`config.mk`:
```
export PLATFORM = asap7
export DESIGN_NAME = load_store_unit_flat
export DESIGN_NICKNAME = d
export VERILOG_FILES = /design/src/rtl/lsu_if.sv /design/src/rtl/load_store_unit.sv /design/src/flat_wrapper.sv
export SDC_FILE = /design/constraint.sdc
export NUM_CORES = 1
export LEC_CHECK = 0
export BUFFER_PORTS_ARGS = -buffer_cell BUFx2_ASAP7_75t_R
export CAP_MARGIN = 5
export CORE_MARGIN = 3
export CORE_UTILIZATION = 58
export CORNER = BC
export CTS_BUF_LIST = BUFx2_ASAP7_75t_R BUFx4_ASAP7_75t_R BUFx8_ASAP7_75t_R
export CTS_CLUSTER_DIAMETER = 50
export DETAILED_ROUTE_END_ITERATION = 8
export PLACE_DENSITY = 0.87
export SLEW_MARGIN = 20
export SYNTH_ARGS = -nofsm -noshare
export SYNTH_HDL_FRONTEND = slang
export SYNTH_SLANG_ARGS = --single-unit
export TNS_END_PERCENT = 100
```
`constraint.sdc`:
```
# times in ps, capacitances in fF
create_clock -name clk -period 570 [get_ports clk]
set_clock_uncertainty 20 [all_clocks]
set_input_delay 28.5 -clock clk [delete_from_list [all_inputs] [get_ports clk]]
set_output_delay 28.5 -clock clk [all_outputs]
set_load 2 [all_outputs]
```
`src/rtl/lsu_if.sv`:
```
// Bus bundle for load_store_unit: pipeline request/response channel plus the
// data-memory strobes. The LSU sits on the slave side of this interface.
interface lsu_if;
  logic        req_valid;
  logic        req_ready;
  logic        req_write;
  logic [15:0] req_addr;
  logic [15:0] req_wdata;

  logic        resp_valid;
  logic [15:0] resp_rdata;
  logic        resp_fault;

  logic        mem_read;
  logic        mem_write;
  logic [15:0] mem_address;
  logic [15:0] mem_write_data;
  logic [15:0] mem_read_data;
  logic        mem_ready;

  logic        busy;

  modport slave (
    input  req_valid, req_write, req_addr, req_wdata, mem_read_data, mem_ready,
    output req_ready, resp_valid, resp_rdata, resp_fault,
           mem_read, mem_write, mem_address, mem_write_data, busy
  );

  modport master (
    output req_valid, req_write, req_addr, req_wdata, mem_read_data, mem_ready,
    input  req_ready, resp_valid, resp_rdata, resp_fault,
           mem_read, mem_write, mem_address, mem_write_data, busy
  );
endinterface

```
`src/rtl/load_store_unit.sv`:
```
// Single-outstanding load/store unit: IDLE -> ISSUE -> WAIT -> RESP with a
// wait-cycle timeout. Define LSU_RANGE_CHECK_EN to fault addresses outside 0x1xxx.
module load_store_unit #(
  parameter int unsigned TIMEOUT_CYCLES = 15
) (
  input  logic  clk,
  input  logic  reset,
  lsu_if.slave  bus
);

  localparam logic [7:0] TIMEOUT_LIMIT = 8'(TIMEOUT_CYCLES);

  typedef enum logic [1:0] {IDLE, ISSUE, WAIT, RESP} state_t;

  state_t      state;
  state_t      next_state;
  logic        accept;
  logic        timeout;
  logic        range_fault;
  logic        op_write;
  logic [7:0]  wait_cnt;

  // Next-state decode; the strobes and flags below are derived from it so
  // every output can be registered in step with the state.
  always_comb begin
    next_state  = state;
    accept      = 1'b0;
    timeout     = 1'b0;
    range_fault = 1'b0;
    case (state)
      IDLE: begin
        if (bus.req_valid) begin
          accept     = 1'b1;
          next_state = ISSUE;
`ifdef LSU_RANGE_CHECK_EN
          if (bus.req_addr[15:12] != 4'b0001) begin
            range_fault = 1'b1;
            next_state  = RESP;
          end
`endif
        end
      end
      ISSUE: next_state = WAIT;
      WAIT: begin
        if (bus.mem_ready) begin
          next_state = RESP;
        end else if (wait_cnt + 8'd1 == TIMEOUT_LIMIT) begin
          timeout    = 1'b1;
          next_state = RESP;
        end
      end
      RESP:    next_state = IDLE;
      default: next_state = IDLE;
    endcase
  end

  // NOTE: sequential state uses non-blocking assignments so every flop samples
  // pre-edge values regardless of block evaluation order.
  always_ff @(posedge clk or posedge reset) begin
    if (reset) state <= IDLE;
    else       state <= next_state;
  end

  // Handshake and memory strobes mirror next_state so they line up with the
  // state they describe while still coming straight out of flops.
  always_ff @(posedge clk or posedge reset) begin
    if (reset) begin
      bus.req_ready      <= 1'b1;
      bus.busy           <= 1'b0;
      bus.mem_read       <= 1'b0;
      bus.mem_write      <= 1'b0;
      bus.mem_address    <= '0;
      bus.mem_write_data <= '0;
      bus.resp_valid     <= 1'b0;
      op_write           <= 1'b0;
    end else begin
      bus.req_ready  <= (next_state == IDLE);
      bus.busy       <= (next_state != IDLE);
      bus.mem_read   <= (next_state == ISSUE) && !bus.req_write;
      bus.mem_write  <= (next_state == ISSUE) &&  bus.req_write;
      bus.resp_valid <= (next_state == RESP);
      if (accept) begin
        op_write           <= bus.req_write;
        bus.mem_address    <= bus.req_addr;
        bus.mem_write_data <= bus.req_wdata;
      end
    end
  end

  // Wait counter clears when a request enters ISSUE and counts stalled WAIT cycles.
  always_ff @(posedge clk or posedge reset) begin
    if (reset) begin
      wait_cnt <= '0;
    end else if (accept) begin
      wait_cnt <= '0;
    end else if (state == WAIT && !bus.mem_ready) begin
      wait_cnt <= wait_cnt + 8'd1;
    end
  end

  // Response payload is written only on the way into RESP and held afterwards.
  always_ff @(posedge clk or posedge reset) begin
    if (reset) begin
      bus.resp_rdata <= '0;
      bus.resp_fault <= 1'b0;
    end else if (state == WAIT && bus.mem_ready) begin
      bus.resp_rdata <= op_write ? 16'h0000 : bus.mem_read_data;
      bus.resp_fault <= 1'b0;
    end else if (timeout || range_fault) begin
      bus.resp_rdata <= '0;
      bus.resp_fault <= 1'b1;
    end
  end

endmodule

```
`src/flat_wrapper.sv`:
```
// flat-port wrapper written by rule: the top's interface ports become plain ports
module load_store_unit_flat 
#(
  parameter int unsigned TIMEOUT_CYCLES = 15
)
  (clk, reset, bus_req_valid, bus_req_write, bus_req_addr, bus_req_wdata, bus_mem_read_data, bus_mem_ready, bus_req_ready, bus_resp_valid, bus_resp_rdata, bus_resp_fault, bus_mem_read, bus_mem_write, bus_mem_address, bus_mem_write_data, bus_busy);
  lsu_if bus_i ();
  input  logic clk;
  input  logic reset;
  input wire logic [$bits(bus_i.req_valid)-1:0] bus_req_valid;
  input wire logic [$bits(bus_i.req_write)-1:0] bus_req_write;
  input wire logic [$bits(bus_i.req_addr)-1:0] bus_req_addr;
  input wire logic [$bits(bus_i.req_wdata)-1:0] bus_req_wdata;
  input wire logic [$bits(bus_i.mem_read_data)-1:0] bus_mem_read_data;
  input wire logic [$bits(bus_i.mem_ready)-1:0] bus_mem_ready;
  output wire logic [$bits(bus_i.req_ready)-1:0] bus_req_ready;
  output wire logic [$bits(bus_i.resp_valid)-1:0] bus_resp_valid;
  output wire logic [$bits(bus_i.resp_rdata)-1:0] bus_resp_rdata;
  output wire logic [$bits(bus_i.resp_fault)-1:0] bus_resp_fault;
  output wire logic [$bits(bus_i.mem_read)-1:0] bus_mem_read;
  output wire logic [$bits(bus_i.mem_write)-1:0] bus_mem_write;
  output wire logic [$bits(bus_i.mem_address)-1:0] bus_mem_address;
  output wire logic [$bits(bus_i.mem_write_data)-1:0] bus_mem_write_data;
  output wire logic [$bits(bus_i.busy)-1:0] bus_busy;
  assign bus_i.req_valid = bus_req_valid;
  assign bus_i.req_write = bus_req_write;
  assign bus_i.req_addr = bus_req_addr;
  assign bus_i.req_wdata = bus_req_wdata;
  assign bus_i.mem_read_data = bus_mem_read_data;
  assign bus_i.mem_ready = bus_mem_ready;
  assign bus_req_ready = bus_i.req_ready;
  assign bus_resp_valid = bus_i.resp_valid;
  assign bus_resp_rdata = bus_i.resp_rdata;
  assign bus_resp_fault = bus_i.resp_fault;
  assign bus_mem_read = bus_i.mem_read;
  assign bus_mem_write = bus_i.mem_write;
  assign bus_mem_address = bus_i.mem_address;
  assign bus_mem_write_data = bus_i.mem_write_data;
  assign bus_busy = bus_i.busy;
  load_store_unit #(.TIMEOUT_CYCLES(TIMEOUT_CYCLES)) u_core (.clk(clk), .reset(reset), .bus(bus_i));
endmodule
```
==> reports/results.ini, run 1 <==
[timing]
fin_ws_ps=298
final_max_slew_viol_count=0
fin_crit_sh=0.478
rsz0062_at_grt=false
period_needed_ps=272
finalHoldViolations=0
timing.fmax_mhz=3670
tightest_slew_ps=216
finalSetupViolCount=0
relSlewSlack=0.326
setup_tns_ps=0

[floorplanning]
die_x_microns=14.8
num_rows=31
start_util=0.611
die_y_microns=14.8
ios=107
core_sq_um=73.2
die_area_sq_um=219

[worst_setup_path]
cp-end-kind=flip-flop
critical_path_class=reg -> reg
cp.arrival_ps=294
cp-startpoint=u_core.state[1]
cp-start-kind=flip-flop
r2r-start=u_core.state[1]
r2r_slack_ps=298
path_max_fanout=43
cp.required_ps=591

[routing]
wirelength_microns=1290
drc=0
antenna_left=0
vias=3744
wl_per_cell_microns=2.09
drtIter0Drc=74
drtPass1Iterations=4
viasPerCell=6.06

[clocking]
cts_tree=done
cts_root_buffer=BUFx2
cts_num_sinks=65
clkSlewWorstSetupHoldPaths_ps=24
clk_path_buf_depth=2
cts_setup_buffers=0
cts_buffers=9
clock_latency_ps=45
cts_resized=0
h-tree-depth=3

[synth]
synth_seq_area_share=0.551
syn_inst=283
synth_top_area_frac=0.551
synth_area_leaders=DFFASRHQNx1 (55%), AO31x2 (8.3%), OA21x2 (7.5%)
ys_warn_count=1
synth_top_area_cell=DFFASRHQNx1
syn-cell-area_sq_um=44.7
synthDistinctLibCells=28
yosys_register_bits=65
synth.avg_cell_area_sq_um=0.158

[cells_and_area]
diodes=0
final_common_cell=BUFx2
final_cell_mix=BUFx2 (221), DFFASRHQNx1 (65), TIEHIx1 (65)
nets=604
fin_cells=618
drive_above_1_share=0.574
seqCellArea_sq_um=24.6
multi_input_area_sq_um=15.8
final_util=0.879
fill_cells=243
areaGrowthSynthToFinish_pct=43.9

[global_route]
grt_max_degree=66
grt_use_total=0.0717
grt_pass1_wl_microns=1930
grt_pass1_vias=3598
grt_overflow=0

[pwr]
ir_drop_uv=3200
pwr-share-comb=0.481
power_report.internal_total_uw=480
cellLeakagePower_nw=30.8
switchingPower_uw=276
p_seq_frac=0.392
p_per_area_nw_per_um2=11700
clock_power_share=0.128
p_sw_frac=0.365

[placed_design]
dpl_worst_slack_ps=301
hpwlAfterDp_microns=867
port_buffers=106
place_congestion=0.520
place_inst=499

[run]
maxCapViolations=0

[outcome]
status=complete, no violations

[min_path]
hold_start=bus_mem_read_data[10]
hp-class=in -> reg

[registers in the layout, summed over array words and instances (netlist names), 2 cells and up]
register                   cells
u_core.bus.mem_address        16
u_core.state                   2
u_core.wait_cnt                8
u_core.bus.resp_rdata         16
u_core.bus.mem_write_data     16
[metal layers]
layer | vias to the layer above | track usage | wire [microns]
M7 | - | 0 | 0
M6 | 0 | 0 | 0
M5 | 0 | 0.0375 | 115
M4 | 83 | 0.0484 | 201
M3 | 340 | 0.146 | 627
M2 | 1958 | 0.120 | 345
M1 | 1363 | - | -
[what timing repair did]
action | in CTS | in global routing
hold endpoints to repair | 53 | 2
hold buffers | 101 | 2
endpoints found under the setup margin | 0 | 0
[critical path: stages, from the launching register on]
cell	delay (ps)
DFFASRHQNx1	62
INVx1	17
OR3x1	98
OA211x2	71
[kinds of logic after synthesis]
kind of cell    count (synthesis)  share of synthesized area
other cells                     1                   0.000978
buf+inv                        79                     0.0942
flops                          65                      0.551
xor+xnor                        3                     0.0108
compound gates                 61                      0.192
simple gates                   74                      0.152
[power by group through the flow]
stage | clock network [mW] | logic, mW | registers (mW)
global placement | 0 | 0.341 | 0.297
global route | 0.102 | 0.384 | 0.299
finish | 0.0965 | 0.363 | 0.296
detailed placement | 0 | 0.346 | 0.299
CTS | 0.0963 | 0.362 | 0.294
floorplan | 0 | 0.260 | 0.287
[area by class of cell]
| cell class | count | area share |
|---|---|---|
| Multi-Input combinational cell | 138 | 0.246 |
| Tie cell | 65 | 0.0442 |
| Inverter | 63 | 0.0430 |
| Tap cell | 62 | 0.0281 |
| Clock inverter | 3 | 0.00294 |
| Clock buffer | 13 | 0.0163 |
| Timing Repair Buffer | 209 | 0.237 |
| Sequential cell | 65 | 0.383 |
[metrics by stage]
stage | hold slack (ps) | power, mW | area, sq um
floorplan | 6.47 | 0.547 | 47.5
CTS | 1.21 | 0.753 | 64.2
global route | 0.410 | 0.785 | 64.4
detailed placement | 20.6 | 0.645 | 55.6
global placement | 19.7 | 0.638 | 55.6
finish | 3.02 | 0.755 | 64.4
[Yosys cell counts]
cell type     n
OA21x2       33
AOI21x1       5
BUFx6f        1
DFFASRHQNx1  65
OR3x1         6
OR3x4         1
AO21x1        1
NOR2x1        1
OR2x2        34
XOR2x2        2
NAND2x1       2
TIEHIx1       1
AND3x1       20
AO31x2       16
OR5x1         2
AND4x1        1
OR4x2         1
INVx1        63
AO211x2       1
AND2x2        3
BUFx2        12
BUFx3         2
OAI21x1       4
NAND3x1       2
OR4x1         1
BUFx12f       1
XNOR2x2       1
OA211x2       1
[final timing paths]
path / endpoint / cells after the start
max: u_core.wait_cnt[3] / 3
min: u_core.bus.resp_rdata[10] / 5
max reg2reg: u_core.wait_cnt[3] / 3
min reg2reg: u_core.bus.resp_fault / 1
max in group asynchronous: u_core.bus.req_ready / 2
min in group asynchronous: u_core.bus.resp_rdata[9] / 2
(Power assumes the default switching activity.)
==> run 2: changes to the inputs <==
ABC_AREA = 1   (was default)
CORE_UTILIZATION = 54   (was 58)
PLACE_DENSITY = 0.81   (was 0.87)
clock period = 285 ps   (was 570 ps; I/O delays follow)
==> run 2 against run 1 <==
Critical endpoint is now u_core.bus.resp_rdata[4]. Flip-flop and latch count did not move. Global-route usage fell by 0.53 points. Final area grew 14%. Combinational power increased to 2.7 times the previous value. Worst setup slack lost 250 ps. Critical path type unchanged. Maximum frequency up 13%. Clock-buffer cell count shrank 2. Sequential power up 130%. Largest cell class unchanged. Non-clock buffer count rose by 107. Worst hold slack worse by 2.1 ps. Synthesized cell count grew 7.1%. Core utilization up 2.0 points.
==> reports/results.ini, run 2 <==
[pwr]
pwr-share-comb=0.523  ; was 0.481
p_seq_frac=0.367  ; was 0.392
switchingPower_uw=762  ; was 276 uW
p_per_area_nw_per_um2=25500  ; was 11700 nW/um^2
clock_power_share=0.110  ; was 0.128
cellLeakagePower_nw=34.2  ; was 30.8 nW
p_sw_frac=0.409  ; was 0.365
ir_drop_uv=6380  ; was 3200 uV
power_report.internal_total_mw=1.10  ; was 480 uW

[clocking]
cts_root_buffer=BUFx2  ; unchanged
h-tree-depth=3  ; unchanged
cts_setup_buffers=0  ; unchanged
hold_buffers=110  ; was 101
cts_tree=done  ; unchanged
clkSlewWorstSetupHoldPaths_ps=26  ; was 24 ps
cts_num_sinks=65  ; unchanged
clk_path_buf_depth=2  ; unchanged
cts_buffers=9  ; unchanged
clock_latency_ps=46  ; was 45 ps
cts_resized=0  ; unchanged

[timing]
relSlewSlack=0.667  ; was 0.326
rsz0062_at_grt=false  ; unchanged
finalHoldViolations=0  ; unchanged
tightest_slew_ps=107  ; was 216 ps
final_max_slew_viol_count=0  ; unchanged
fin_crit_sh=0.843  ; was 0.478
period_needed_ps=240  ; was 272 ps
setup_tns_ps=0  ; unchanged
holdWs_ps=0.930  ; was 3.02 ps
fin_ws_ps=44.7  ; was 298 ps
finalSetupViolCount=0  ; unchanged
timing.fmax_mhz=4160  ; was 3670 MHz

[synth]
synthTopCellsByCount=INVx1 (69), DFFASRHQNx1 (65), NOR2x1 (43)  ; was DFFASRHQNx1 (65), INVx1 (63), OR2x2 (34)
ys_warn_count=1  ; unchanged
yosysMostFrequentCell=INVx1  ; was DFFASRHQNx1
synthDistinctLibCells=25  ; was 28
synth_top_area_frac=0.544  ; was 0.551
async_flop_share=1.00  ; unchanged
synth_top_area_cell=DFFASRHQNx1  ; unchanged
synth_area_leaders=DFFASRHQNx1 (54%), NOR2x1 (8.3%), AO21x1 (7.0%)  ; was DFFASRHQNx1 (55%), AO31x2 (8.3%), OA21x2 (7.5%)
syn_inst=303  ; was 283
syn-cell-area_sq_um=45.3  ; was 44.7 sq um
synth-main-ff-cell=DFFASRHQNx1  ; unchanged
synth_seq_area_share=0.544  ; was 0.551
yosys_register_bits=65  ; unchanged
synth.avg_cell_area_sq_um=0.149  ; was 0.158 sq um

[worst_setup_path]
critical_path_class=reg -> reg  ; unchanged
path_max_fanout=18  ; was 43
cp.required_ps=300  ; was 591 ps
rr_worst_depth=8  ; was 3
cp-start-kind=flip-flop  ; unchanged
cp.arrival_ps=255  ; was 294 ps
cp-end-kind=flip-flop  ; unchanged

[cells_and_area]
final_util=0.899  ; was 0.879
seqCellArea_sq_um=24.6  ; unchanged
diodes=0  ; unchanged
drive_above_1_share=0.506  ; was 0.574
multi_input_area_sq_um=16.2  ; was 15.8 sq um
final_cell_mix=BUFx2 (320), INVx1 (68), DFFASRHQNx1 (65), TIEHIx1 (65), NOR2x1 (43)  ; was BUFx2 (221), DFFASRHQNx1 (65), TIEHIx1 (65)
fill_cells=230  ; was 243
largest_registers=u_core.bus.mem_address (16), u_core.bus.mem_write_data (16), u_core.bus.resp_rdata (16)  ; unchanged
areaGrowthSynthToFinish_pct=61.4  ; was 43.9%
nets=732  ; was 604
final_common_cell=BUFx2  ; unchanged

[placed_design]
dpl_worst_slack_ps=67.9  ; was 301 ps
port_buffers=106  ; unchanged
hpwlAfterDp_microns=885  ; was 867 microns
place_congestion=0.532  ; was 0.520

[run]
maxCapViolations=0  ; unchanged

[routing]
drc=0  ; unchanged
viasPerCell=6.11  ; was 6.06
vias=4568  ; was 3744
drtPass1Iterations=4  ; unchanged
wirelength_microns=1720  ; was 1290 microns
antenna_left=0  ; unchanged
wl_per_cell_microns=2.30  ; was 2.09 microns
drtIter0Drc=144  ; was 74

[floorplanning]
num_rows=33  ; was 31
die_y_microns=15.2  ; was 14.8 microns
start_util=0.557  ; was 0.611
core_sq_um=81.3  ; was 73.2 sq um
ios=107  ; unchanged
die_area_sq_um=230  ; was 219 sq um
die_x_microns=15.2  ; was 14.8 microns

[min_path]
hold_path_depth=6  ; was 5
hp-class=in -> reg  ; unchanged

[global_route]
grt_max_degree=68  ; was 66
grt_pass1_vias=3670  ; was 3598
grt_overflow=0  ; unchanged
grt_pass1_wl_microns=1930  ; about the same
grt_use_total=0.0663  ; was 0.0717

[outcome]
status=complete, no violations  ; unchanged

## run 2: cell types whose count changed after synthesis, sizes merged, moves of 7 or more
cell / delta
AND3: -14
AO21: +35
AO31: -16
INV: +7
NAND2: +8
NAND3: +18
NOR2: +45
OA21: -30
OAI21: +16
OR2: -34
OR3: -7
## run 2: area by class of cell
class / instances / area share
Clock buffer: 11 / 0.0138
Clock inverter: 3 / 0.00279
Inverter: 70 / 0.0423
Multi-Input combinational cell: 152 / 0.221
Sequential cell: 65 / 0.337
Tap cell: 66 / 0.0263
Tie cell: 65 / 0.0389
Timing Repair Buffer: 316 / 0.318
## run 2: per-layer routing
layer	vias to the layer above	GRT usage	share of wire	routed length, microns
M7	-	0	0	0
M6	0	0	0	0
M5	2	0.0325	0.081	139
M4	97	0.0325	0.13	217
M3	470	0.136	0.51	878
M2	2389	0.123	0.28	482
M1	1610	-	-	-
## run 2: path summary, 6_finish.rpt
path	from	slack, ps	end
min in group asynchronous	reset	9	u_core.bus.req_ready
worst min-delay path	bus_mem_read_data[11]	0.9	u_core.bus.resp_rdata[11]
worst max-delay path	u_core.wait_cnt[0]	45	u_core.bus.resp_rdata[4]
worst min register to register	u_core.bus.resp_rdata[11]	20	u_core.bus.resp_rdata[11]
worst max register to register	u_core.wait_cnt[0]	45	u_core.bus.resp_rdata[4]
max in group asynchronous	reset	173	u_core.bus.mem_write
## run 2: kinds of logic (layout without fill, tap and decap cells)
family | count (synthesis) | in the layout | share of synthesized area
other | 1 | 65 | 0.000966
buffers and inverters | 85 | 400 | 0.0982
xor gates and xnor gates | 1 | 1 | 0.00354
DFF | 65 | 65 | 0.544
and+or+nand+nor | 87 | 87 | 0.211
AOI/OAI and AO/OA | 64 | 64 | 0.143
## run 2: per-stage QoR
stage,total power [mW],cell area (sq um),instances
floorplan,1.18,48.1,367
global placement,1.39,56.9,529
detailed placement,1.41,56.9,529
CTS,1.74,66.2,653
global route,1.92,73.1,748
finish,1.86,73.1,748
## run 2: power by group through the flow
stage / combinational [mW] / clock, mW / sequential, mW
finish: 0.975 / 0.206 / 0.684
CTS: 0.867 / 0.197 / 0.671
floorplan: 0.529 / 0 / 0.655
global placement: 0.718 / 0 / 0.677
detailed placement: 0.730 / 0 / 0.681
global route: 1.02 / 0.214 / 0.688
## run 2: critical path, cell delays in order, from the launching register on
cell and delay, ps:
DFFASRHQNx1 59, NOR2x2 22, NAND3x2 23, NOR2x1 13, OAI21x1 17, OAI21x1 8, BUFx3 31, OAI21x1 14
BUFx2 16
